The PDK used here is IHP SG13G2 with a modified .lib file: the timing, capacitance and power values were changed, while the .lef, .gds and wire RC files are unchanged. All results below are for the modified .lib, and differ from what the original PDK gives.

`config.mk`:
```
export PLATFORM = ihp-sg13g2
export DESIGN_NAME = nios2_qsys_oci_dct_trace_buffer
export DESIGN_NICKNAME = d
export VERILOG_FILES = /design/src/rtl/nios2_oci_pkg.sv /design/src/rtl/nios2_oci_trace_fifo.sv /design/src/rtl/nios2_qsys_oci_dct_trace_buffer.sv
export SDC_FILE = /design/constraint.sdc
export NUM_CORES = 1
export LEC_CHECK = 0
export ABC_AREA = 1
export BUFFER_PORTS_ARGS = -buffer_cell sg13g2_buf_4
export CAP_MARGIN = 20
export CORE_ASPECT_RATIO = 0.7
export CORE_MARGIN = 20
export CORE_UTILIZATION = 62
export CTS_BUF_LIST = sg13g2_buf_2 sg13g2_buf_4 sg13g2_buf_8
export DETAILED_ROUTE_END_ITERATION = 16
export HOLD_SLACK_MARGIN = 0.02
export LIB_FILES = /design/modified/sg13g2_stdcell_typ_1p20V_25C.lib
export PLACE_DENSITY = 0.83
export SLEW_MARGIN = 30
export SYNTH_ARGS = -nofsm -noshare
export SYNTH_HDL_FRONTEND = slang
export SYNTH_SLANG_ARGS = --single-unit
```
`constraint.sdc`:
```
create_clock -name clk -period 1.3 [get_ports clk]
set_input_delay 0.13 -clock clk [delete_from_list [all_inputs] [get_ports clk]]
set_output_delay 0.13 -clock clk [all_outputs]
set_load 0.02 [all_outputs]
```
`src/rtl/nios2_oci_pkg.sv`:
```
// Shared definitions for the Nios II OCI data-capture-trace buffer.
// Holds the FSM encoding, default DCT field widths and a clog2 helper.
package nios2_oci_pkg;

    localparam int DCT_DATA_W = 30;
    localparam int DCT_CNT_W  = 4;

    typedef enum logic [1:0] {
        IDLE    = 2'd0,
        CAPTURE = 2'd1,
        FLUSH   = 2'd2,
        ENDED   = 2'd3
    } state_t;

    function automatic int clog2(input int v);
        int r;
        r = 0;
        for (int i = 0; i < 31; i++) begin
            if ((1 << i) < v) r = i + 1;
        end
        return r;
    endfunction

endpackage

```
`src/rtl/nios2_oci_trace_fifo.sv`:
```
// Circular store of (count, data) pairs with first-word fall-through read.
// When overwrite is set, a write into a full buffer replaces the oldest entry.
module nios2_oci_trace_fifo
    import nios2_oci_pkg::*;
#(
    parameter int DATA_W = DCT_DATA_W,
    parameter int CNT_W  = DCT_CNT_W,
    parameter int DEPTH  = 16
) (
    input  logic                       clk,
    input  logic                       reset,
    input  logic                       wr_en,
    input  logic [DATA_W-1:0]          wr_data,
    input  logic [CNT_W-1:0]           wr_count,
    input  logic                       rd_en,
    input  logic                       overwrite,
    output logic [DATA_W-1:0]          rd_data,
    output logic [CNT_W-1:0]           rd_count,
    output logic [clog2(DEPTH+1)-1:0]  level,
    output logic                       full,
    output logic                       empty
);

    localparam int PTR_W = clog2(DEPTH);
    localparam int LVL_W = clog2(DEPTH + 1);
    localparam int ENT_W = CNT_W + DATA_W;

    logic [ENT_W-1:0] mem [DEPTH];
    logic [PTR_W-1:0] wr_ptr;
    logic [PTR_W-1:0] rd_ptr;
    logic             pop;
    logic             drop;
    logic             push;
    logic             adv;

    assign full  = (level == LVL_W'(DEPTH));
    assign empty = (level == '0);

    // A pop on a full buffer frees the slot the write lands in, so the
    // oldest word is read out before the same slot is rewritten.
    assign pop  = rd_en && !empty;
    assign drop = wr_en && overwrite && full && !pop;
    assign push = wr_en && (!full || pop || drop);
    assign adv  = pop || drop;

    always_ff @(posedge clk) begin
        if (push) mem[wr_ptr] <= {wr_count, wr_data};
    end

    always_ff @(posedge clk) begin
        if (reset) begin
            wr_ptr <= '0;
            rd_ptr <= '0;
            level  <= '0;
        end else begin
            if (push) wr_ptr <= wr_ptr + 1'b1;
            if (adv)  rd_ptr <= rd_ptr + 1'b1;
            unique case ({push, adv})
                2'b10:   level <= level + 1'b1;
                2'b01:   level <= level - 1'b1;
                default: level <= level;
            endcase
        end
    end

    assign {rd_count, rd_data} = empty ? '0 : mem[rd_ptr];

endmodule

```
`src/rtl/nios2_qsys_oci_dct_trace_buffer.sv`:
```
// Capture buffer for the OCI DCT stream: session FSM, write qualification,
// sticky end-of-test flag and saturating overflow counter around the store.
module nios2_qsys_oci_dct_trace_buffer
    import nios2_oci_pkg::*;
#(
    parameter int DATA_W    = DCT_DATA_W,
    parameter int CNT_W     = DCT_CNT_W,
    parameter int DEPTH     = 16,
    parameter int WRAP_MODE = 0,
    parameter int OVF_W     = 16
) (
    input  logic                       clk,
    input  logic                       reset,
    input  logic                       arm,
    input  logic                       dct_valid,
    input  logic [DATA_W-1:0]          dct_buffer,
    input  logic [CNT_W-1:0]           dct_count,
    input  logic                       test_ending,
    input  logic                       test_has_ended,
    output logic [DATA_W-1:0]          rd_data,
    output logic [CNT_W-1:0]           rd_count,
    output logic                       rd_valid,
    input  logic                       rd_ready,
    output logic [clog2(DEPTH+1)-1:0]  level,
    output logic [OVF_W-1:0]           overflow_cnt,
    output logic [1:0]                 state,
    output logic                       done
);

    state_t st;
    logic   ended_q;
    logic   full;
    logic   empty;
    logic   pop;
    logic   wr_ok;
    logic   lost;
    logic   arm_go;

    assign pop    = rd_ready && !empty;
    assign wr_ok  = (st == CAPTURE) && dct_valid && (dct_count != '0);
    assign lost   = wr_ok && full && !pop;
    assign arm_go = arm && ((st == IDLE) || (st == ENDED));

    assign rd_valid = !empty;
    assign state    = st;

    nios2_oci_trace_fifo #(
        .DATA_W (DATA_W),
        .CNT_W  (CNT_W),
        .DEPTH  (DEPTH)
    ) u_fifo (
        .clk       (clk),
        .reset     (reset),
        .wr_en     (wr_ok),
        .wr_data   (dct_buffer),
        .wr_count  (dct_count),
        .rd_en     (rd_ready),
        .overwrite (WRAP_MODE != 0),
        .rd_data   (rd_data),
        .rd_count  (rd_count),
        .level     (level),
        .full      (full),
        .empty     (empty)
    );

    always_ff @(posedge clk) begin
        if (reset) begin
            st           <= IDLE;
            done         <= 1'b0;
            ended_q      <= 1'b0;
            overflow_cnt <= '0;
        end else begin
            if (arm_go)              ended_q <= 1'b0;
            else if (test_has_ended) ended_q <= 1'b1;

            // Both drop and overwrite count as lost words.
            if (arm_go)
                overflow_cnt <= '0;
            else if (lost && (overflow_cnt != '1))
                overflow_cnt <= overflow_cnt + 1'b1;

            unique case (st)
                IDLE: begin
                    if (arm) st <= CAPTURE;
                end
                CAPTURE: begin
                    if (test_ending || test_has_ended) st <= FLUSH;
                end
                FLUSH: begin
                    if ((ended_q || test_has_ended) && empty) begin
                        st   <= ENDED;
                        done <= 1'b1;
                    end
                end
                ENDED: begin
                    if (arm) begin
                        st   <= CAPTURE;
                        done <= 1'b0;
                    end
                end
                default: begin
                    st   <= IDLE;
                    done <= 1'b0;
                end
            endcase
        end
    end

endmodule

```
`ihp-sg13g2_excerpts/config.mk`:
```
# From ihp-sg13g2/config.mk (excerpt)
# A value set with ?= is a default, which the design's own settings replace.
export DONT_USE_CELLS += \
sg13g2_lgcp_1 \
sg13g2_sighold \
sg13g2_slgcp_1 \
sg13g2_dfrbp_2
export IO_PLACER_V ?= Metal2
export IO_PLACER_H ?= Metal3
export CORE_MARGIN ?= 17.5
export PLACE_DENSITY ?= 0.65
export MIN_ROUTING_LAYER    ?= Metal2
export MAX_ROUTING_LAYER    ?= Metal5
```
`ihp-sg13g2_excerpts/tech.lef`:
```
# From ihp-sg13g2/lef/sg13g2_tech.lef (excerpt)
LAYER Metal1
  TYPE ROUTING ;
  DIRECTION HORIZONTAL ;
  PITCH 0.42 ;
  WIDTH 0.16 ;
END Metal1
LAYER Metal2
  TYPE ROUTING ;
  DIRECTION VERTICAL ;
  PITCH 0.48 ;
  WIDTH 0.20 ;
END Metal2
LAYER Metal3
  TYPE ROUTING ;
  DIRECTION HORIZONTAL ;
  PITCH 0.42 ;
  WIDTH 0.20 ;
END Metal3
LAYER Metal4
  TYPE ROUTING ;
  DIRECTION VERTICAL ;
  PITCH 0.48 ;
  WIDTH 0.20 ;
END Metal4
LAYER Metal5
  TYPE ROUTING ;
  DIRECTION HORIZONTAL ;
  PITCH 0.42 ;
  WIDTH 0.20 ;
END Metal5
# From ihp-sg13g2/lef/sg13g2_stdcell.lef (excerpt)
SITE CoreSite
  CLASS CORE ;
  SIZE 0.48 BY 3.78 ;
END CoreSite
```
`ihp-sg13g2_excerpts/setRC.tcl`:
```
# From ihp-sg13g2/setRC.tcl (excerpt)
# kohm/um and pF/um, for estimates until the routed wires are extracted.
set_layer_rc -layer Metal2 -resistance 2.53519E-03 -capacitance 1.69121E-04
set_layer_rc -layer Metal3 -resistance 1.54329E-03 -capacitance 1.82832E-04
set_layer_rc -layer Metal4 -resistance 6.31424E-04 -capacitance 1.66454E-04
set_layer_rc -layer Metal5 -resistance 6.84051E-04 -capacitance 8.57431E-05
set_wire_rc -signal -resistance 2.07259E-03 -capacitance 1.73072E-04
set_wire_rc -clock -resistance 2.48603E-03 -capacitance 1.44812E-04
```
`ihp-sg13g2_excerpts/modified/cells.lib`:
```
/* Modified .lib (not the original IHP SG13G2 values) */
/* An excerpt, not the whole library; the values are the modified ones that the flow read. It holds,
   for a selection of cell families, the type with the most total area after synthesis of the first
   run. It also covers part of the worst setup path after synthesis of the first run. Some of that
   path's arcs have their delay table, with only the index points near the path's slews and loads.
   Further tables are examples, with their first few index points only. Everything else is left out.
   */
/* /design/modified/sg13g2_stdcell_typ_1p20V_25C.lib (modified) */
library (sg13g2_stdcell_typ_1p20V_25C) {
  delay_model : table_lookup;
  capacitive_load_unit (1,pf);
  leakage_power_unit : "1pW";
  time_unit : "1ns";
  voltage_unit : "1V";
  nom_voltage : 1.2;
  power_lut_template (POWER_7x7ds1) {
    variable_1 : input_transition_time;
    variable_2 : total_output_net_capacitance;
  }
  lu_table_template (TIMING_DELAY_7x7ds1) {
    variable_1 : input_net_transition;
    variable_2 : total_output_net_capacitance;
  }
  power_lut_template (passive_POWER_7x1ds1) {
    variable_1 : input_transition_time;
  }
  cell (sg13g2_a21oi_1) {
    area : 9.072;
    cell_leakage_power : 209.493;
    pin (Y) {
      direction : "output";
      function : "!((A1*A2)+B1)";
      timing () {
        related_pin : "A2";
        timing_sense : negative_unate;
        timing_type : combinational;
        cell_fall (TIMING_DELAY_7x7ds1) {
          index_1 ("0.0186, 0.0966");
          index_2 ("0.001, 0.0234");
          values ( \
            "0.0349811, 0.110594", \
            "0.0580202, 0.140466" \
          );
        }
      }
    }
    pin (A1) {
      direction : "input";
      capacitance : 0.00298378;
    }
    pin (A2) {
      direction : "input";
      capacitance : 0.003019;
    }
    pin (B1) {
      direction : "input";
      capacitance : 0.00284951;
    }
  }
  cell (sg13g2_and3_1) {
    area : 12.7008;
    cell_leakage_power : 331.456;
    pin (X) {
      direction : "output";
      function : "(A*B*C)";
      timing () {
        related_pin : "A";
        timing_sense : positive_unate;
        timing_type : combinational;
        cell_rise (TIMING_DELAY_7x7ds1) {
          index_1 ("0.0186, 0.0966, 0.174");
          index_2 ("0.001, 0.0234, 0.039");
          values ( \
            "0.0674253, 0.124131, 0.157103", \
            "0.091275, 0.148363, 0.181552", \
            "0.108637, 0.166877, 0.200081" \
          );
        }
      }
    }
    pin (A) {
      direction : "input";
      capacitance : 0.00207929;
    }
    pin (B) {
      direction : "input";
      capacitance : 0.00206182;
    }
    pin (C) {
      direction : "input";
      capacitance : 0.00206843;
    }
  }
  cell (sg13g2_buf_16) {
    area : 45.36;
    pin (X) {
      direction : "output";
      function : "A";
      timing () {
        related_pin : "A";
        timing_sense : positive_unate;
        timing_type : combinational;
        cell_rise (TIMING_DELAY_7x7ds1) {
          index_1 ("0.0186, 0.0966, 0.174");
          index_2 ("0.001, 0.3744, 0.624");
          values ( \
            "0.0509323, 0.118247, 0.158343", \
            "0.0851851, 0.153586, 0.193597", \
            "0.107404, 0.177639, 0.217473" \
          );
        }
      }
    }
    pin (A) {
      direction : "input";
      capacitance : 0.0158564;
    }
  }
  cell (sg13g2_buf_8) {
    area : 23.5872;
    cell_leakage_power : 865.863;
    pin (X) {
      direction : "output";
      function : "A";
      timing () {
        related_pin : "A";
        timing_sense : positive_unate;
        timing_type : combinational;
        cell_rise (TIMING_DELAY_7x7ds1) {
          index_1 ("0.0186, 0.0966");
          index_2 ("0.001, 0.1872");
          values ( \
            "0.0508421, 0.117127", \
            "0.0852474, 0.152602" \
          );
        }
      }
    }
    pin (A) {
      direction : "input";
      capacitance : 0.00796618;
    }
  }
  cell (sg13g2_dfrbpq_1) {
    area : 48.9888;
    cell_leakage_power : 1087.4;
    pin (Q) {
      direction : "output";
      function : "IQ";
      timing () {
        related_pin : "CLK";
        timing_sense : non_unate;
        timing_type : rising_edge;
        cell_rise (TIMING_DELAY_7x7ds1) {
          index_1 ("0.0186, 0.0966, 0.174");
          index_2 ("0.0234, 0.039, 0.0648");
          values ( \
            "0.170598, 0.203951, 0.259291", \
            "0.199971, 0.233413, 0.288477", \
            "0.219643, 0.253077, 0.308132" \
          );
        }
      }
    }
    pin (CLK) {
      direction : "input";
      capacitance : 0.00193878;
      internal_power () {
        rise_power (passive_POWER_7x1ds1) {
          index_1 ("0.0186, 0.0966");
          values ( \
            "0.0171225, 0.0165238" \
          );
        }
      }
    }
    pin (D) {
      direction : "input";
      capacitance : 0.000993734;
    }
    pin (RESET_B) {
      direction : "input";
      capacitance : 0.00356066;
    }
    ff (IQ,IQN) {
      clear : "RESET_B'";
      clocked_on : "CLK";
      next_state : "D";
    }
  }
  cell (sg13g2_inv_1) {
    area : 5.4432;
    cell_leakage_power : 107.735;
    pin (Y) {
      direction : "output";
      function : "!(A)";
      timing () {
        related_pin : "A";
        timing_sense : negative_unate;
        timing_type : combinational;
        cell_fall (TIMING_DELAY_7x7ds1) {
          index_1 ("0.0186, 0.0966");
          index_2 ("0.001, 0.0234");
          values ( \
            "0.0153105, 0.0555541", \
            "0.0305568, 0.0907445" \
          );
        }
      }
    }
    pin (A) {
      direction : "input";
      capacitance : 0.00295347;
    }
  }
  cell (sg13g2_nand2_1) {
    area : 7.2576;
    cell_leakage_power : 135.68;
    pin (Y) {
      direction : "output";
      function : "!(A*B)";
      internal_power () {
        related_pin : "B";
        rise_power (POWER_7x7ds1) {
          index_1 ("0.0186, 0.0966, 0.174");
          index_2 ("0.001, 0.0234, 0.039");
          values ( \
            "0.00249359, 0.0026822, 0.00265065", \
            "0.00229858, 0.00250818, 0.00251482", \
            "0.0024473, 0.00242935, 0.00247679" \
          );
        }
      }
    }
    pin (A) {
      direction : "input";
      capacitance : 0.00282821;
    }
    pin (B) {
      direction : "input";
      capacitance : 0.00291856;
    }
  }
  cell (sg13g2_nand2_2) {
    area : 10.8864;
    pin (Y) {
      direction : "output";
      function : "!(A*B)";
      timing () {
        related_pin : "A";
        timing_sense : negative_unate;
        timing_type : combinational;
        cell_fall (TIMING_DELAY_7x7ds1) {
          index_1 ("0.0186, 0.0966");
          index_2 ("0.001, 0.0468, 0.078");
          values ( \
            "0.0219296, 0.101505, 0.154038", \
            "0.0384447, 0.134209, 0.187381" \
          );
        }
      }
    }
    pin (A) {
      direction : "input";
      capacitance : 0.00547979;
    }
    pin (B) {
      direction : "input";
      capacitance : 0.00559887;
    }
  }
  cell (sg13g2_nor2_1) {
    area : 7.2576;
    cell_leakage_power : 134.336;
    pin (Y) {
      direction : "output";
      function : "!(A+B)";
    }
    pin (A) {
      direction : "input";
      capacitance : 0.0031319;
    }
    pin (B) {
      direction : "input";
      capacitance : 0.00300663;
    }
  }
  cell (sg13g2_nor2_2) {
    area : 10.8864;
    pin (Y) {
      direction : "output";
      function : "!(A+B)";
      timing () {
        related_pin : "A";
        timing_sense : negative_unate;
        timing_type : combinational;
        cell_rise (TIMING_DELAY_7x7ds1) {
          index_1 ("0.0186, 0.0966, 0.174");
          index_2 ("0.001, 0.0234, 0.039");
          values ( \
            "0.029152, 0.0785902, 0.112154", \
            "0.0464188, 0.101305, 0.135458", \
            "0.0551969, 0.11894, 0.155086" \
          );
        }
      }
    }
    pin (A) {
      direction : "input";
      capacitance : 0.00597742;
    }
    pin (B) {
      direction : "input";
      capacitance : 0.00577245;
    }
  }
  cell (sg13g2_o21ai_1) {
    area : 9.072;
    cell_leakage_power : 246.948;
    pin (Y) {
      direction : "output";
      function : "!((A1+A2)*B1)";
      timing () {
        related_pin : "A1";
        timing_sense : negative_unate;
        timing_type : combinational;
        cell_rise (TIMING_DELAY_7x7ds1) {
          index_1 ("0.0186, 0.0966");
          index_2 ("0.001, 0.0234, 0.039");
          values ( \
            "0.0541416, 0.181138, 0.268097", \
            "0.0772321, 0.207386, 0.294574" \
          );
        }
      }
      internal_power () {
        related_pin : "B1";
        rise_power (POWER_7x7ds1) {
          index_1 ("0.0186, 0.0966");
          index_2 ("0.001, 0.0234, 0.039");
          values ( \
            "0.0022785, 0.00296946, 0.0029592", \
            "0.00207216, 0.00265191, 0.00270434" \
          );
        }
      }
    }
    pin (A1) {
      direction : "input";
      capacitance : 0.0034727;
    }
    pin (A2) {
      direction : "input";
      capacitance : 0.00344082;
    }
    pin (B1) {
      direction : "input";
      capacitance : 0.00330592;
    }
  }
  cell (sg13g2_tiehi) {
    area : 7.2576;
    cell_leakage_power : 117.874;
    pin (L_HI) {
      direction : "output";
      function : "1";
    }
  }
  cell (sg13g2_xnor2_1) {
    area : 14.5152;
    cell_leakage_power : 358.371;
    pin (Y) {
      direction : "output";
      function : "!(A^B)";
      timing () {
        related_pin : "A";
        timing_sense : non_unate;
        timing_type : combinational;
        cell_rise (TIMING_DELAY_7x7ds1) {
          index_1 ("0.0186, 0.0966, 0.174");
          index_2 ("0.001, 0.0234");
          values ( \
            "0.0647314, 0.221834", \
            "0.097506, 0.260114", \
            "0.117866, 0.293177" \
          );
        }
      }
    }
    pin (A) {
      direction : "input";
      capacitance : 0.00444121;
    }
    pin (B) {
      direction : "input";
      capacitance : 0.00401976;
    }
  }
}
```
# results with the modified .lib
The excerpt's cells in the synthesized netlist of the first run
{"lib_cell": "dfrbpq_1", "n": 581, "area_um2": 28462.5}
{"lib_cell": "o21ai_1", "n": 777, "area_um2": 7048.9}
{"lib_cell": "nand2_1", "n": 642, "area_um2": 4659.4}
{"lib_cell": "a21oi_1", "n": 332, "area_um2": 3011.9}
{"lib_cell": "buf_8", "n": 54, "area_um2": 1273.7}
{"lib_cell": "inv_1", "n": 226, "area_um2": 1230.2}
{"lib_cell": "nor2_1", "n": 61, "area_um2": 442.7}
{"lib_cell": "nor2_2", "n": 10, "area_um2": 108.9}
{"lib_cell": "buf_16", "n": 2, "area_um2": 90.7}
{"lib_cell": "and3_1", "n": 7, "area_um2": 88.9}
{"lib_cell": "nand2_2", "n": 6, "area_um2": 65.3}
{"lib_cell": "xnor2_1", "n": 2, "area_um2": 29.0}
{"lib_cell": "tiehi", "n": 1, "area_um2": 7.3}
{"lib_cell": "other types (17)", "n": 506, "area_um2": 5067.6}
{"lib_cell": "total", "n": 3207, "area_um2": 51587.0}

Worst setup path after synthesis of the first run, arc by arc
No wires, ideal clock.
{"block": "synth_path_start", "path_type": "register -> register", "launch_clock_arrival_ns": 0.0000}
{"lib_cell": "dfrbpq_1", "pins": "CLK -> Q", "edge_in_out": "rise -> rise", "input_transition_ns": 0.0000, "fanout": 2, "load_cap_pF": 0.0236, "cell_delay_ns": 0.1640, "t_out_ns": 0.1640}
{"lib_cell": "buf_4", "pins": "A -> X", "edge_in_out": "rise -> rise", "input_transition_ns": 0.0800, "fanout": 4, "load_cap_pF": 0.0150, "cell_delay_ns": 0.1049, "t_out_ns": 0.2689}
{"lib_cell": "nand2_2", "pins": "B -> Y", "edge_in_out": "rise -> fall", "input_transition_ns": 0.0317, "fanout": 3, "load_cap_pF": 0.0091, "cell_delay_ns": 0.0439, "t_out_ns": 0.3127}
{"lib_cell": "nor2b_1", "pins": "A -> Y", "edge_in_out": "fall -> rise", "input_transition_ns": 0.0340, "fanout": 1, "load_cap_pF": 0.0056, "cell_delay_ns": 0.0499, "t_out_ns": 0.3626}
{"lib_cell": "nand2_2", "pins": "A -> Y", "edge_in_out": "rise -> fall", "input_transition_ns": 0.0496, "fanout": 3, "load_cap_pF": 0.0117, "cell_delay_ns": 0.0486, "t_out_ns": 0.4112}
{"lib_cell": "nor2_2", "pins": "A -> Y", "edge_in_out": "fall -> rise", "input_transition_ns": 0.0409, "fanout": 2, "load_cap_pF": 0.0137, "cell_delay_ns": 0.0629, "t_out_ns": 0.4742}
{"lib_cell": "nand2_2", "pins": "A -> Y", "edge_in_out": "rise -> fall", "input_transition_ns": 0.0565, "fanout": 2, "load_cap_pF": 0.0114, "cell_delay_ns": 0.0497, "t_out_ns": 0.5239}
{"lib_cell": "nor2_2", "pins": "B -> Y", "edge_in_out": "fall -> rise", "input_transition_ns": 0.0410, "fanout": 6, "load_cap_pF": 0.0178, "cell_delay_ns": 0.0674, "t_out_ns": 0.5913}
{"lib_cell": "inv_1", "pins": "A -> Y", "edge_in_out": "rise -> fall", "input_transition_ns": 0.0688, "fanout": 2, "load_cap_pF": 0.0059, "cell_delay_ns": 0.0366, "t_out_ns": 0.6279}
{"lib_cell": "nor2_1", "pins": "B -> Y", "edge_in_out": "fall -> rise", "input_transition_ns": 0.0260, "fanout": 1, "load_cap_pF": 0.0081, "cell_delay_ns": 0.0592, "t_out_ns": 0.6871}
{"lib_cell": "buf_8", "pins": "A -> X", "edge_in_out": "rise -> rise", "input_transition_ns": 0.0638, "fanout": 6, "load_cap_pF": 0.0476, "cell_delay_ns": 0.0875, "t_out_ns": 0.7746}
{"lib_cell": "buf_16", "pins": "A -> X", "edge_in_out": "rise -> rise", "input_transition_ns": 0.0352, "fanout": 10, "load_cap_pF": 0.0352, "cell_delay_ns": 0.0644, "t_out_ns": 0.8390}
{"lib_cell": "buf_8", "pins": "A -> X", "edge_in_out": "rise -> rise", "input_transition_ns": 0.0214, "fanout": 10, "load_cap_pF": 0.0324, "cell_delay_ns": 0.0632, "t_out_ns": 0.9023}
{"lib_cell": "a21oi_1", "pins": "A2 -> Y", "edge_in_out": "rise -> fall", "input_transition_ns": 0.0270, "fanout": 1, "load_cap_pF": 0.0010, "cell_delay_ns": 0.0375, "t_out_ns": 0.9398}
{"block": "synth_path_end", "arrival_ns": 0.9398, "required_time_ns": 1.2041, "slack_ns": 0.2644}

# results with the modified .lib
==> qor.yml, run 1 <==
timing:
  drv_fanout: 1
  rsz0062_at_grt: "yes"
  tightest_slew_ns: 0.211
  hold_slack_ns: 0.0729
  hold_viol_final: 0
  max_slew_margin: 0.916
  finalMaxSlewViolations: 0
  fmax_mhz: 699
  finClkSkew_ns: 0.00979
  finalCritPeriodShare: 1.10
  setup_ws_ns: -0.131
  finalSetupViolCount: 34
  fin_crit_ns: 1.43
cts:
  cts_tree: "built"
  clock-sinks: 581
  cts_root_buf: "buf_8"
  clock_path_buffers: 3
  cts.reportedPaths.clkPinSlew_ns: 0.03
  insertion_delay_ns: 0.31
  cts_max_level: 4
  cts_buffers: 90
power:
  ir_worst_vdd_mv: 22.1
  p_sw_w: 0.0110
  combPwrFrac: 0.219
  p_leak_nw: 3010
  p_int_w: 0.0571
  power.density_nw_per_um2: 1060
  p_sw_frac: 0.162
  clock_power_share: 0.187
  seqPwrFrac: 0.594
worst_setup_path:
  r2r-end: "u_fifo.mem[1][27]"
  crit_path_max_fanout: 8
  critPathCaptureType: "output port"
  r2r-start: "u_fifo.level[2]"
  critPathCapture: "rd_data[24]"
  startpoint_type: "flop"
  setup.worst_path.class: "reg -> out"
  reg2reg_depth: 11
  arrival_ns: 1.30
  cp.required_ns: 1.17
  r2r_slack_ns: 0.07
logic_synthesis:
  synth-xor-area-share: 0.00113
  synth.area.mux_share: 0
  syn_area_um2: 51600
  postSynthAreaPerCell_um2: 16.1
  synth_cells: 3207
  yosys.area.top_type: "dfrbpq_1"
  ys_ff_latch: 581
  synth_top_area_frac: 0.552
  ys_types: 30
  yosysSeqAreaShare: 0.552
  ys_warn_count: 1
  synth_compound_area_frac: 0.224
  synth_comb_area_leader: "compound AO/OA/AOI/OAI gates"
  synth-simple-area-share: 0.130
  yosys-top-cells-count: "o21ai_1, nand2_1, dfrbpq_1, a21oi_1, inv_1"
  synthTopCellsByArea: "dfrbpq_1, o21ai_1, nand2_1"
  synth_ff_type: "dfrbpq_1"
  yosysMostFrequentCell: "o21ai_1"
drt:
  first_iter_violations: 1707
  dr.pass1.iters: 5
  via_per_inst: 5.97
  postRouteWirelength_um: 111000
  routedWlPerCell_um: 26.2
  drc: 0
  dr_total_vias: 25300
  final_antenna_net_count: 0
grt:
  grt_use_total: 0.125
  antenna_found_initial: 0
  grt_max_degree: 17
  grt_pass1_wl_um: 166000
  grt_pass1_vias: 24500
  overflow: 0
job:
  drv_cap: 0
place:
  post-dp-hpwl_um: 79600
  io_buffers: 99
  pre_cts_ws_ns: -0.00816
  gp_congestion: 0.463
  place_area_um2: 58300
floorplanning:
  num_rows: 63
  start_util: 0.629
  die_w_um: 385
  coreArea_um2: 82000
  dieArea_um2: 108000
  ios: 100
  die_height_um: 281
  taps: 0
cells_and_area:
  drive_gt1_frac: 0.132
  final_area_um2: 64100
  area_growth_pct: 24.2
  nNetsFinal: 4268
  antennaDiodeCount: 0
  fill_cells: 3211
  finish.utilization: 0.782
status:
  status: "finished, violations left"
  violations: "max-fanout violations, negative setup slack"
min_path:
  min_path_type: "in -> reg"
-- critical path, stage by stage, from the launching register on --
cell and delay [ns]:
dfrbpq_2 0.16, inv_4 0.04, buf_16 0.08, buf_16 0.08, buf_8 0.07, o21ai_1 0.10, a21oi_1 0.06, o21ai_1 0.10
nand3_1 0.11, a21oi_2 0.10, buf_8 0.08
-- power by group through the flow --
stage / Sequential, W / Combinational (W) / Clock, W
2_1_floorplan: 0.0406 / 0.00662 / 0
3_3_place_gp: 0.0407 / 0.0109 / 0
3_5_place_dp: 0.0407 / 0.0111 / 0
4_1_cts: 0.0404 / 0.0133 / 0.0128
5_1_grt: 0.0405 / 0.0159 / 0.0134
6_report: 0.0405 / 0.0149 / 0.0128
-- registers in the layout, indices dropped and copies added (netlist names), named ones only --
signal and cells:
u_fifo.level 5, state 2, overflow_cnt 16, u_fifo.rd_ptr 4, ended_q 1, u_fifo.mem 544, done 1, u_fifo.wr_ptr 4
-- stage by stage --
stage / power [W] / TNS, ns / instances
finish: 0.0682 / -2.64 / 4233
detailed placement: 0.0519 / -0.0136 / 4066
floorplan: 0.0472 / 0 / 3787
CTS: 0.0665 / -3.81 / 4214
global placement: 0.0516 / 0 / 4066
global route: 0.0698 / -6.55 / 4233
-- logic make-up after synthesis --
| group | after synthesis |
|---|---|
| compound gates | 1223 |
| xor+xnor | 4 |
| buf+inv | 532 |
| flops | 581 |
| other cells | 1 |
| simple gates | 866 |
-- metal layers --
metal	GRT usage	routed length, µm	vias up
Metal5	0	75	-
Metal4	0.00143	5520	11
Metal3	0.204	48200	979
Metal2	0.305	57300	11700
Metal1	-	-	12600
-- how the worst min path moves through the flow --
stage	start	end	depth (start not counted)
floorplan	u_fifo.rd_ptr[3]	flop	1
global placement	u_fifo.rd_ptr[3]	u_fifo.rd_ptr[3]	1
detailed placement	u_fifo.rd_ptr[3]	u_fifo.rd_ptr[3]	1
CTS	dct_buffer[3]	u_fifo.mem[8][3]	3
global route	dct_buffer[3]	u_fifo.mem[7][3]	3
finish	dct_buffer[3]	u_fifo.mem[8][3]	3
-- cell type report --
type                       count  area [µm²]  share of cell area
sequential                   581       28500               0.444
multi-input combinational   2093       18600               0.290
timing repair buffer         652        9210               0.144
tie                          581        4220              0.0658
clock buffer                  97        2290              0.0357
inverter                     228        1260              0.0196
clock inverter                 1        7.26            0.000113
-- layout by cell type, fill, tap and decap left out, types with 91 or more instances in the layout --
master and instances:
buf_2 100, nand2_1 637, a21o_1 98, buf_8 207, dfrbpq_1 578, buf_1 247, tiehi 581, a21oi_1 290
nand3_1 91, o21ai_1 777, inv_1 223, buf_4 126
-- timing repair --
action,CTS,global route
setup buffers,14,21
pin swaps,72,98
endpoints found under the setup margin,36,191
hold endpoints to repair,51,0
hold buffers,36,0
resized for setup,205,155
Power figures use the tool's default switching activity.
==> inputs of run 2 (changes only) <==
--- a/config.mk
+++ b/config.mk
@@ -9,9 +9,9 @@
 export BUFFER_PORTS_ARGS = -buffer_cell sg13g2_buf_4
 export CAP_MARGIN = 20
 export CORE_ASPECT_RATIO = 0.7
-export CORE_MARGIN = 20
+export CORE_MARGIN = 24
 export CORE_UTILIZATION = 62
-export CTS_BUF_LIST = sg13g2_buf_2 sg13g2_buf_4 sg13g2_buf_8
+export CTS_BUF_LIST = sg13g2_buf_4 sg13g2_buf_8
 export DETAILED_ROUTE_END_ITERATION = 16
 export HOLD_SLACK_MARGIN = 0.02
 export LIB_FILES = /design/modified/sg13g2_stdcell_typ_1p20V_25C.lib
# results with the modified .lib
==> run 2 against run 1 <==
- the run still ends with max-fanout violations, negative setup slack unresolved
- sequential power about the same
- power grew 1.3%
- fmax decreased by 0.66%
- combinational power grew 5%
==> qor.yml, run 2 (synthesized netlist as in run 1, its figures left out) <==
timing:
  finalMaxSlewViolations: 0  # unchanged
  fmax_mhz: 694  # -0.66%
  fin_crit_ns: 1.44  # +0.00957 ns
  rsz0062_at_grt: "yes"
  hold_slack_ns: 0.0815  # +0.00855 ns
  tightest_slew_ns: 0.243  # +0.0315 ns
  finClkSkew_ns: 0.00860  # -0.00119 ns
  finalCritPeriodShare: 1.11  # +0.00736
  setup_ws_ns: -0.140  # -0.00957 ns
  max_slew_margin: 0.903  # -0.0125
  hold_viol_final: 0  # unchanged
  drv_fanout: 1  # unchanged
  final.setup.tns_ns: -2.79  # -0.153 ns
  finalSetupViolCount: 37  # +8.8%
drt:
  first_iter_violations: 1815  # +6.3%
  top_layer_used: "Metal5"
  route.metal4.wl_um: 7070  # +28%
  via_per_inst: 6.00  # +0.42%
  dr_total_vias: 25500  # +1.0%
  postRouteWirelength_um: 114000  # +2.3%
  wl_metal2_um: 57300  # about the same
  dr_wl_metal3_um: 49100  # +1.9%
  drc: 0  # unchanged
  final_antenna_net_count: 0  # unchanged
  dr.pass1.iters: 5  # unchanged
  routedWlPerCell_um: 26.7  # +1.7%
worst_setup_path:
  reg2reg_depth: 15  # +4
  cp.required_ns: 1.17  # about the same
  critPathSlowestCell: "dfrbpq_2"
  r2r-end: "u_fifo.mem[15][29]"
  startpoint_type: "flop"
  crit_path_frequent_cell: "buf_16"
  critPathCaptureType: "output port"
  r2r-start: "state[1]"
  arrival_ns: 1.31  # about the same
  r2r_slack_ns: 0.04  # -0.03 ns
  setup.worst_path.class: "reg -> out"
  crit_path_max_fanout: 6  # -2
  critPathCapture: "rd_data[10]"
  crit_chain: "inv_8 > buf_16 > buf_16 > buf_16 > buf_16 > o21ai_1 > a21oi_1 > o21ai_1 > nand3_1 > a21oi_2 > buf_8"
  max_stage_delay_ns: 0.18  # +0.02 ns
place:
  place_area_um2: 58300  # about the same
  gp_congestion: 0.469  # +1.5%
  post-dp-hpwl_um: 79300  # -0.36%
  io_buffers: 99  # unchanged
  pre_cts_ws_ns: -0.0353  # -0.0271 ns
grt:
  grt_pass1_vias: 24600  # +0.38%
  grt_max_degree: 17  # unchanged
  grt_use_total: 0.121  # -0.00456
  overflow: 0  # unchanged
  grt_pass1_wl_um: 167000  # +0.77%
  antenna_found_initial: 0  # unchanged
cts:
  cts_root_buf: "buf_8"
  cts.reportedPaths.clkPinSlew_ns: 0.03  # about the same
  clock_path_buffers: 3  # unchanged
  insertion_delay_ns: 0.31  # about the same
  cts_buffers: 90  # unchanged
  cts_max_level: 4  # unchanged
  clock-sinks: 581  # unchanged
  cts_tree: "built"
cells_and_area:
  final_common_cell: "o21ai_1"
  largest_reg_flops: 544  # unchanged
  drive_gt1_frac: 0.137  # +0.00510
  finish.utilization: 0.787  # +0.00521
  layout_common_cells: "o21ai_1, nand2_1, tiehi"
  nNetsFinal: 4293  # +0.59%
  final_area_um2: 64600  # +0.81%
  top_regs: "u_fifo.mem (544), overflow_cnt (16), u_fifo.level (5)"
  largest-register: "u_fifo.mem"
  antennaDiodeCount: 0  # unchanged
  area_growth_pct: 25.2
  fill_cells: 3140  # -2.2%
floorplanning:
  taps: 0  # unchanged
  coreArea_um2: 82100  # +0.14%
  start_util: 0.629  # -0.000877
  die_height_um: 289  # +2.8%
  num_rows: 63  # unchanged
  dieArea_um2: 114000  # +5.0%
  die_w_um: 393  # +2.1%
  ios: 100  # unchanged
power:
  ir_worst_vdd_mv: 31.9  # +44%
  p_leak_nw: 2990  # -0.86%
  power.density_nw_per_um2: 1070  # +0.46%
status:
  violations: "max-fanout violations, negative setup slack"
  status: "finished, violations left"
min_path:
  min_path_type: "in -> reg"
job:
  drv_cap: 0  # unchanged
[run 2: report_power, final]
part	switching, W	internal [W]
registers	0.000496	0.0400
clock network	0.00390	0.00893
logic	0.00677	0.00896
total	0.0112	0.0579
[run 2: how the worst min path moves through the flow]
| stage | start | endpoint | slack [ns] | cells past startpoint |
|---|---|---|---|---|
| 6_report | dct_buffer[3] | u_fifo.mem[15][3] | 0.08 | 3 |
| 5_1_grt | dct_buffer[3] | u_fifo.mem[10][3] | 0.04 | 3 |
| 4_1_cts | dct_count[3] | u_fifo.mem[11][33] | 0.02 | 3 |
| 3_5_place_dp | u_fifo.mem[4][32] | u_fifo.mem[4][32] | 0.21 | 2 |
| 3_3_place_gp | u_fifo.rd_ptr[3] | u_fifo.rd_ptr[3] | 0.21 | 1 |
| 2_1_floorplan | u_fifo.rd_ptr[3] | flop | 0.19 | 1 |
[run 2: through the flow]
stage          cells  total power, W
6_report        4258          0.0690
5_1_grt         4258          0.0707
4_1_cts         4214          0.0673
3_5_place_dp    4067          0.0522
3_3_place_gp    4066          0.0519
2_1_floorplan   3787          0.0472
[run 2: area by class of cell]
type / instances / area [µm²] / area share
clock buffers: 97 / 2290 / 0.0354
multi-input cells: 2093 / 18600 / 0.288
tie cells: 581 / 4220 / 0.0653
repair buffers: 677 / 9730 / 0.151
clock inverters: 1 / 7.26 / 0.000112
flip-flops and latches: 581 / 28500 / 0.441
inverters: 228 / 1270 / 0.0196
[run 2: timing repair]
| action | CTS | global route |
|---|---|---|
| hold buffers | 36 | 1 |
| setup endpoints to repair | 34 | 260 |
| pin swaps | 66 | 103 |
| gates cloned | 0 | 0 |
| hold endpoints to repair | 42 | 3 |
| setup buffers | 13 | 45 |
| resized for setup | 241 | 169 |
[run 2: worst max-delay path: cells and delay by family, from the launching register on]
kind,cells,cell delay [ns]
buf+inv,6,0.39
simple gates,1,0.11
flops,1,0.18
compound gates,4,0.30
[run 2: routing by layer]
layer,up-vias,GRT usage
Metal3,1092,0.199
Metal5,-,0
Metal1,12700,-
Metal4,11,0.00206
Metal2,11700,0.290
==> inputs of run 3 (changes only) <==
--- a/config.mk
+++ b/config.mk
@@ -10,12 +10,11 @@
 export CAP_MARGIN = 20
 export CORE_ASPECT_RATIO = 0.7
 export CORE_MARGIN = 24
-export CORE_UTILIZATION = 62
+export CORE_UTILIZATION = 40
 export CTS_BUF_LIST = sg13g2_buf_4 sg13g2_buf_8
 export DETAILED_ROUTE_END_ITERATION = 16
 export HOLD_SLACK_MARGIN = 0.02
 export LIB_FILES = /design/modified/sg13g2_stdcell_typ_1p20V_25C.lib
-export PLACE_DENSITY = 0.83
 export SLEW_MARGIN = 30
 export SYNTH_ARGS = -nofsm -noshare
 export SYNTH_HDL_FRONTEND = slang
# results with the modified .lib
==> run 3 against run 2 <==
- the run still ends with max-fanout violations, negative setup slack unresolved
- non-clock buffer count fell by 9
- final area decreased by 1.2%
- first-iteration DRC count decreased by 48%
- largest cell class unchanged
- clock power about the same
- critical endpoint is now rd_data[18]
- clock skew down 0.0018 ns
- sequential power about the same
==> qor.yml, run 3 (synthesized netlist as in run 1, its figures left out) <==
status:
  status: "finished, violations left"
  violations: "max-fanout violations, negative setup slack"
power:
  power.density_nw_per_um2: 1070  # about the same
  p_leak_nw: 8460  # +180%
  p_int_w: 0.0572  # -1.2%
  seqPwrFrac: 0.593  # +0.007
  clock_power_share: 0.189  # +0.003
  combPwrFrac: 0.217  # -0.011
  p_sw_w: 0.0110  # -1.9%
  ir_worst_vdd_mv: 40.7  # +28%
  p_sw_frac: 0.161  # -0.000895
worst_setup_path:
  critPathCapture: "rd_data[18]"
  setup.worst_path.class: "reg -> out"
  cp.required_ns: 1.17  # about the same
  reg2reg_depth: 10  # -5
  critPathCaptureType: "output port"
  crit_path_max_fanout: 8  # +2
  arrival_ns: 1.32  # about the same
  r2r_slack_ns: 0.09  # +0.05 ns
  r2r-end: "u_fifo.mem[2][14]"
  startpoint_type: "flop"
  r2r-start: "state[1]"
drt:
  first_iter_violations: 943  # -48%
  via_per_inst: 5.58  # -7.0%
  drc: 0  # unchanged
  dr.pass1.iters: 5  # unchanged
  postRouteWirelength_um: 109000  # -3.7%
  routedWlPerCell_um: 25.7  # -3.5%
  dr_total_vias: 23700  # -7.2%
  final_antenna_net_count: 0  # unchanged
timing:
  fmax_mhz: 692  # -0.38%
  tightest_slew_ns: 0.228  # -0.0145 ns
  finalCritPeriodShare: 1.11  # +0.00425
  finalMaxSlewViolations: 0  # unchanged
  rsz0062_at_grt: "yes"
  setup_ws_ns: -0.146  # -0.00552 ns
  hold_viol_final: 0  # unchanged
  finClkSkew_ns: 0.00681  # -0.00179 ns
  fin_crit_ns: 1.45  # +0.00552 ns
  finalSetupViolCount: 34  # -8.1%
  drv_fanout: 1  # unchanged
  max_slew_margin: 0.909  # +0.00580
  final.setup.tns_ns: -2.90  # -0.113 ns
cells_and_area:
  area_growth_pct: 23.6
  drive_gt1_frac: 0.133  # -0.00348
  top_regs: "u_fifo.mem (544), overflow_cnt (16), u_fifo.level (5)"
  final_common_cell: "o21ai_1"
  largest_reg_flops: 544  # unchanged
  antennaDiodeCount: 0  # unchanged
  final_cells: 4249  # -0.21%
  layout_common_cells: "o21ai_1, nand2_1, tiehi"
  largest-register: "u_fifo.mem"
  nNetsFinal: 4284  # -0.21%
  fill_cells: 7278  # +130%
min_path:
  hp-start: "dct_buffer[3]"
  min_path_type: "in -> reg"
cts:
  cts.reportedPaths.clkPinSlew_ns: 0.03  # about the same
  clock_path_buffers: 3  # unchanged
  cts_tree: "built"
  cts_max_level: 4  # unchanged
  clock-sinks: 581  # unchanged
  cts_root_buf: "buf_8"
  insertion_delay_ns: 0.32  # about the same
  cts_buffers: 90  # unchanged
grt:
  grt_pass1_wl_um: 167000  # -0.28%
  grt_max_degree: 17  # unchanged
  overflow: 0  # unchanged
  grt_use_total: 0.0831  # -0.0377
  antenna_found_initial: 0  # unchanged
  grt_pass1_vias: 24300  # -1.2%
floorplanning:
  coreArea_um2: 127000  # +54%
  start_util: 0.408  # -0.221
  die_height_um: 348  # +20%
  dieArea_um2: 166000  # +46%
  num_rows: 78  # +24%
  die_w_um: 477  # +22%
  ios: 100  # unchanged
  taps: 0  # unchanged
job:
  drv_cap: 0  # unchanged
place:
  dp.cells: 4088  # +0.52%
  io_buffers: 99  # unchanged
  gp_congestion: 0.469  # -0.15%
  post-dp-hpwl_um: 82600  # +4.1%
-- run 3: changes by cell type in the layout (fill, tap and decap cells not counted), sizes merged --
| cell | change |
|---|---|
| dlygate4sd3 | -1 |
| buf | -8 |
-- run 3: final cells by class --
class,count,area (µm²),area share
clock buffers,97,2290,0.0359
clock inverters,1,7.26,0.000114
inverters,228,1260,0.0198
multi-input cells,2093,18500,0.291
flip-flops and latches,581,28500,0.446
tie cells,581,4220,0.0661
repair buffers,668,9010,0.141
-- run 3: what timing repair did --
| action | CTS | global route |
|---|---|---|
| setup buffers | 19 | 8 |
| endpoints found under the hold margin | 125 | 0 |
| pin swaps | 59 | 70 |
| setup endpoints to repair | 34 | 77 |
| resized for setup | 244 | 59 |
| hold buffers | 36 | 0 |
-- run 3: how the worst min path moves through the flow --
stage	endpoint	slack, ns	depth (start not counted)
6_report	u_fifo.mem[9][3]	0.07	3
5_1_grt	u_fifo.mem[11][33]	0.04	3
4_1_cts	u_fifo.mem[11][33]	0.03	3
3_5_place_dp	u_fifo.mem[7][33]	0.21	2
3_3_place_gp	flop	0.20	1
2_1_floorplan	flop	0.19	1
-- run 3: critical path, cell delays in order, from the launching register on --
cell and delay [ns]:
dfrbpq_2 0.16, inv_4 0.03, buf_16 0.07, buf_16 0.07, buf_16 0.06, buf_16 0.06, buf_16 0.06, buf_1 0.06
o21ai_1 0.07, a21oi_1 0.04, o21ai_1 0.07, nand3_1 0.08, a21oi_2 0.09, buf_8 0.08
-- run 3: per-layer routing --
layer	up-vias	GRT usage	routed length (µm)
Metal3	324	0.152	53400
Metal4	0	0	1820
Metal2	10700	0.182	54100
Metal5	-	0	0
Metal1	12700	-	-
-- run 3: power by group through the flow --
stage	Clock, W	Sequential (W)	Combinational, W
detailed placement	0	0.0407	0.0121
global route	0.0137	0.0405	0.0160
finish	0.0129	0.0404	0.0148
floorplan	0	0.0406	0.00662
global placement	0	0.0407	0.0120
CTS	0.0130	0.0404	0.0144
-- run 3: stage by stage --
| stage | util | cell area (µm²) | setup WS, ns | hold slack (ns) | power, W |
|---|---|---|---|---|---|
| 3_5_place_dp | 0.464 | 58600 | -0.186 | 0.211 | 0.0529 |
| 4_1_cts | 0.501 | 63300 | -0.231 | 0.0259 | 0.0678 |
| 3_3_place_gp | 0.463 | 58600 | 0.0228 | 0.205 | 0.0527 |
| 2_1_floorplan | - | 55800 | 0.264 | 0.192 | 0.0472 |
| 6_report | 0.504 | 63800 | -0.146 | 0.0702 | 0.0681 |
| 5_1_grt | 0.504 | 63800 | -0.295 | 0.0382 | 0.0702 |
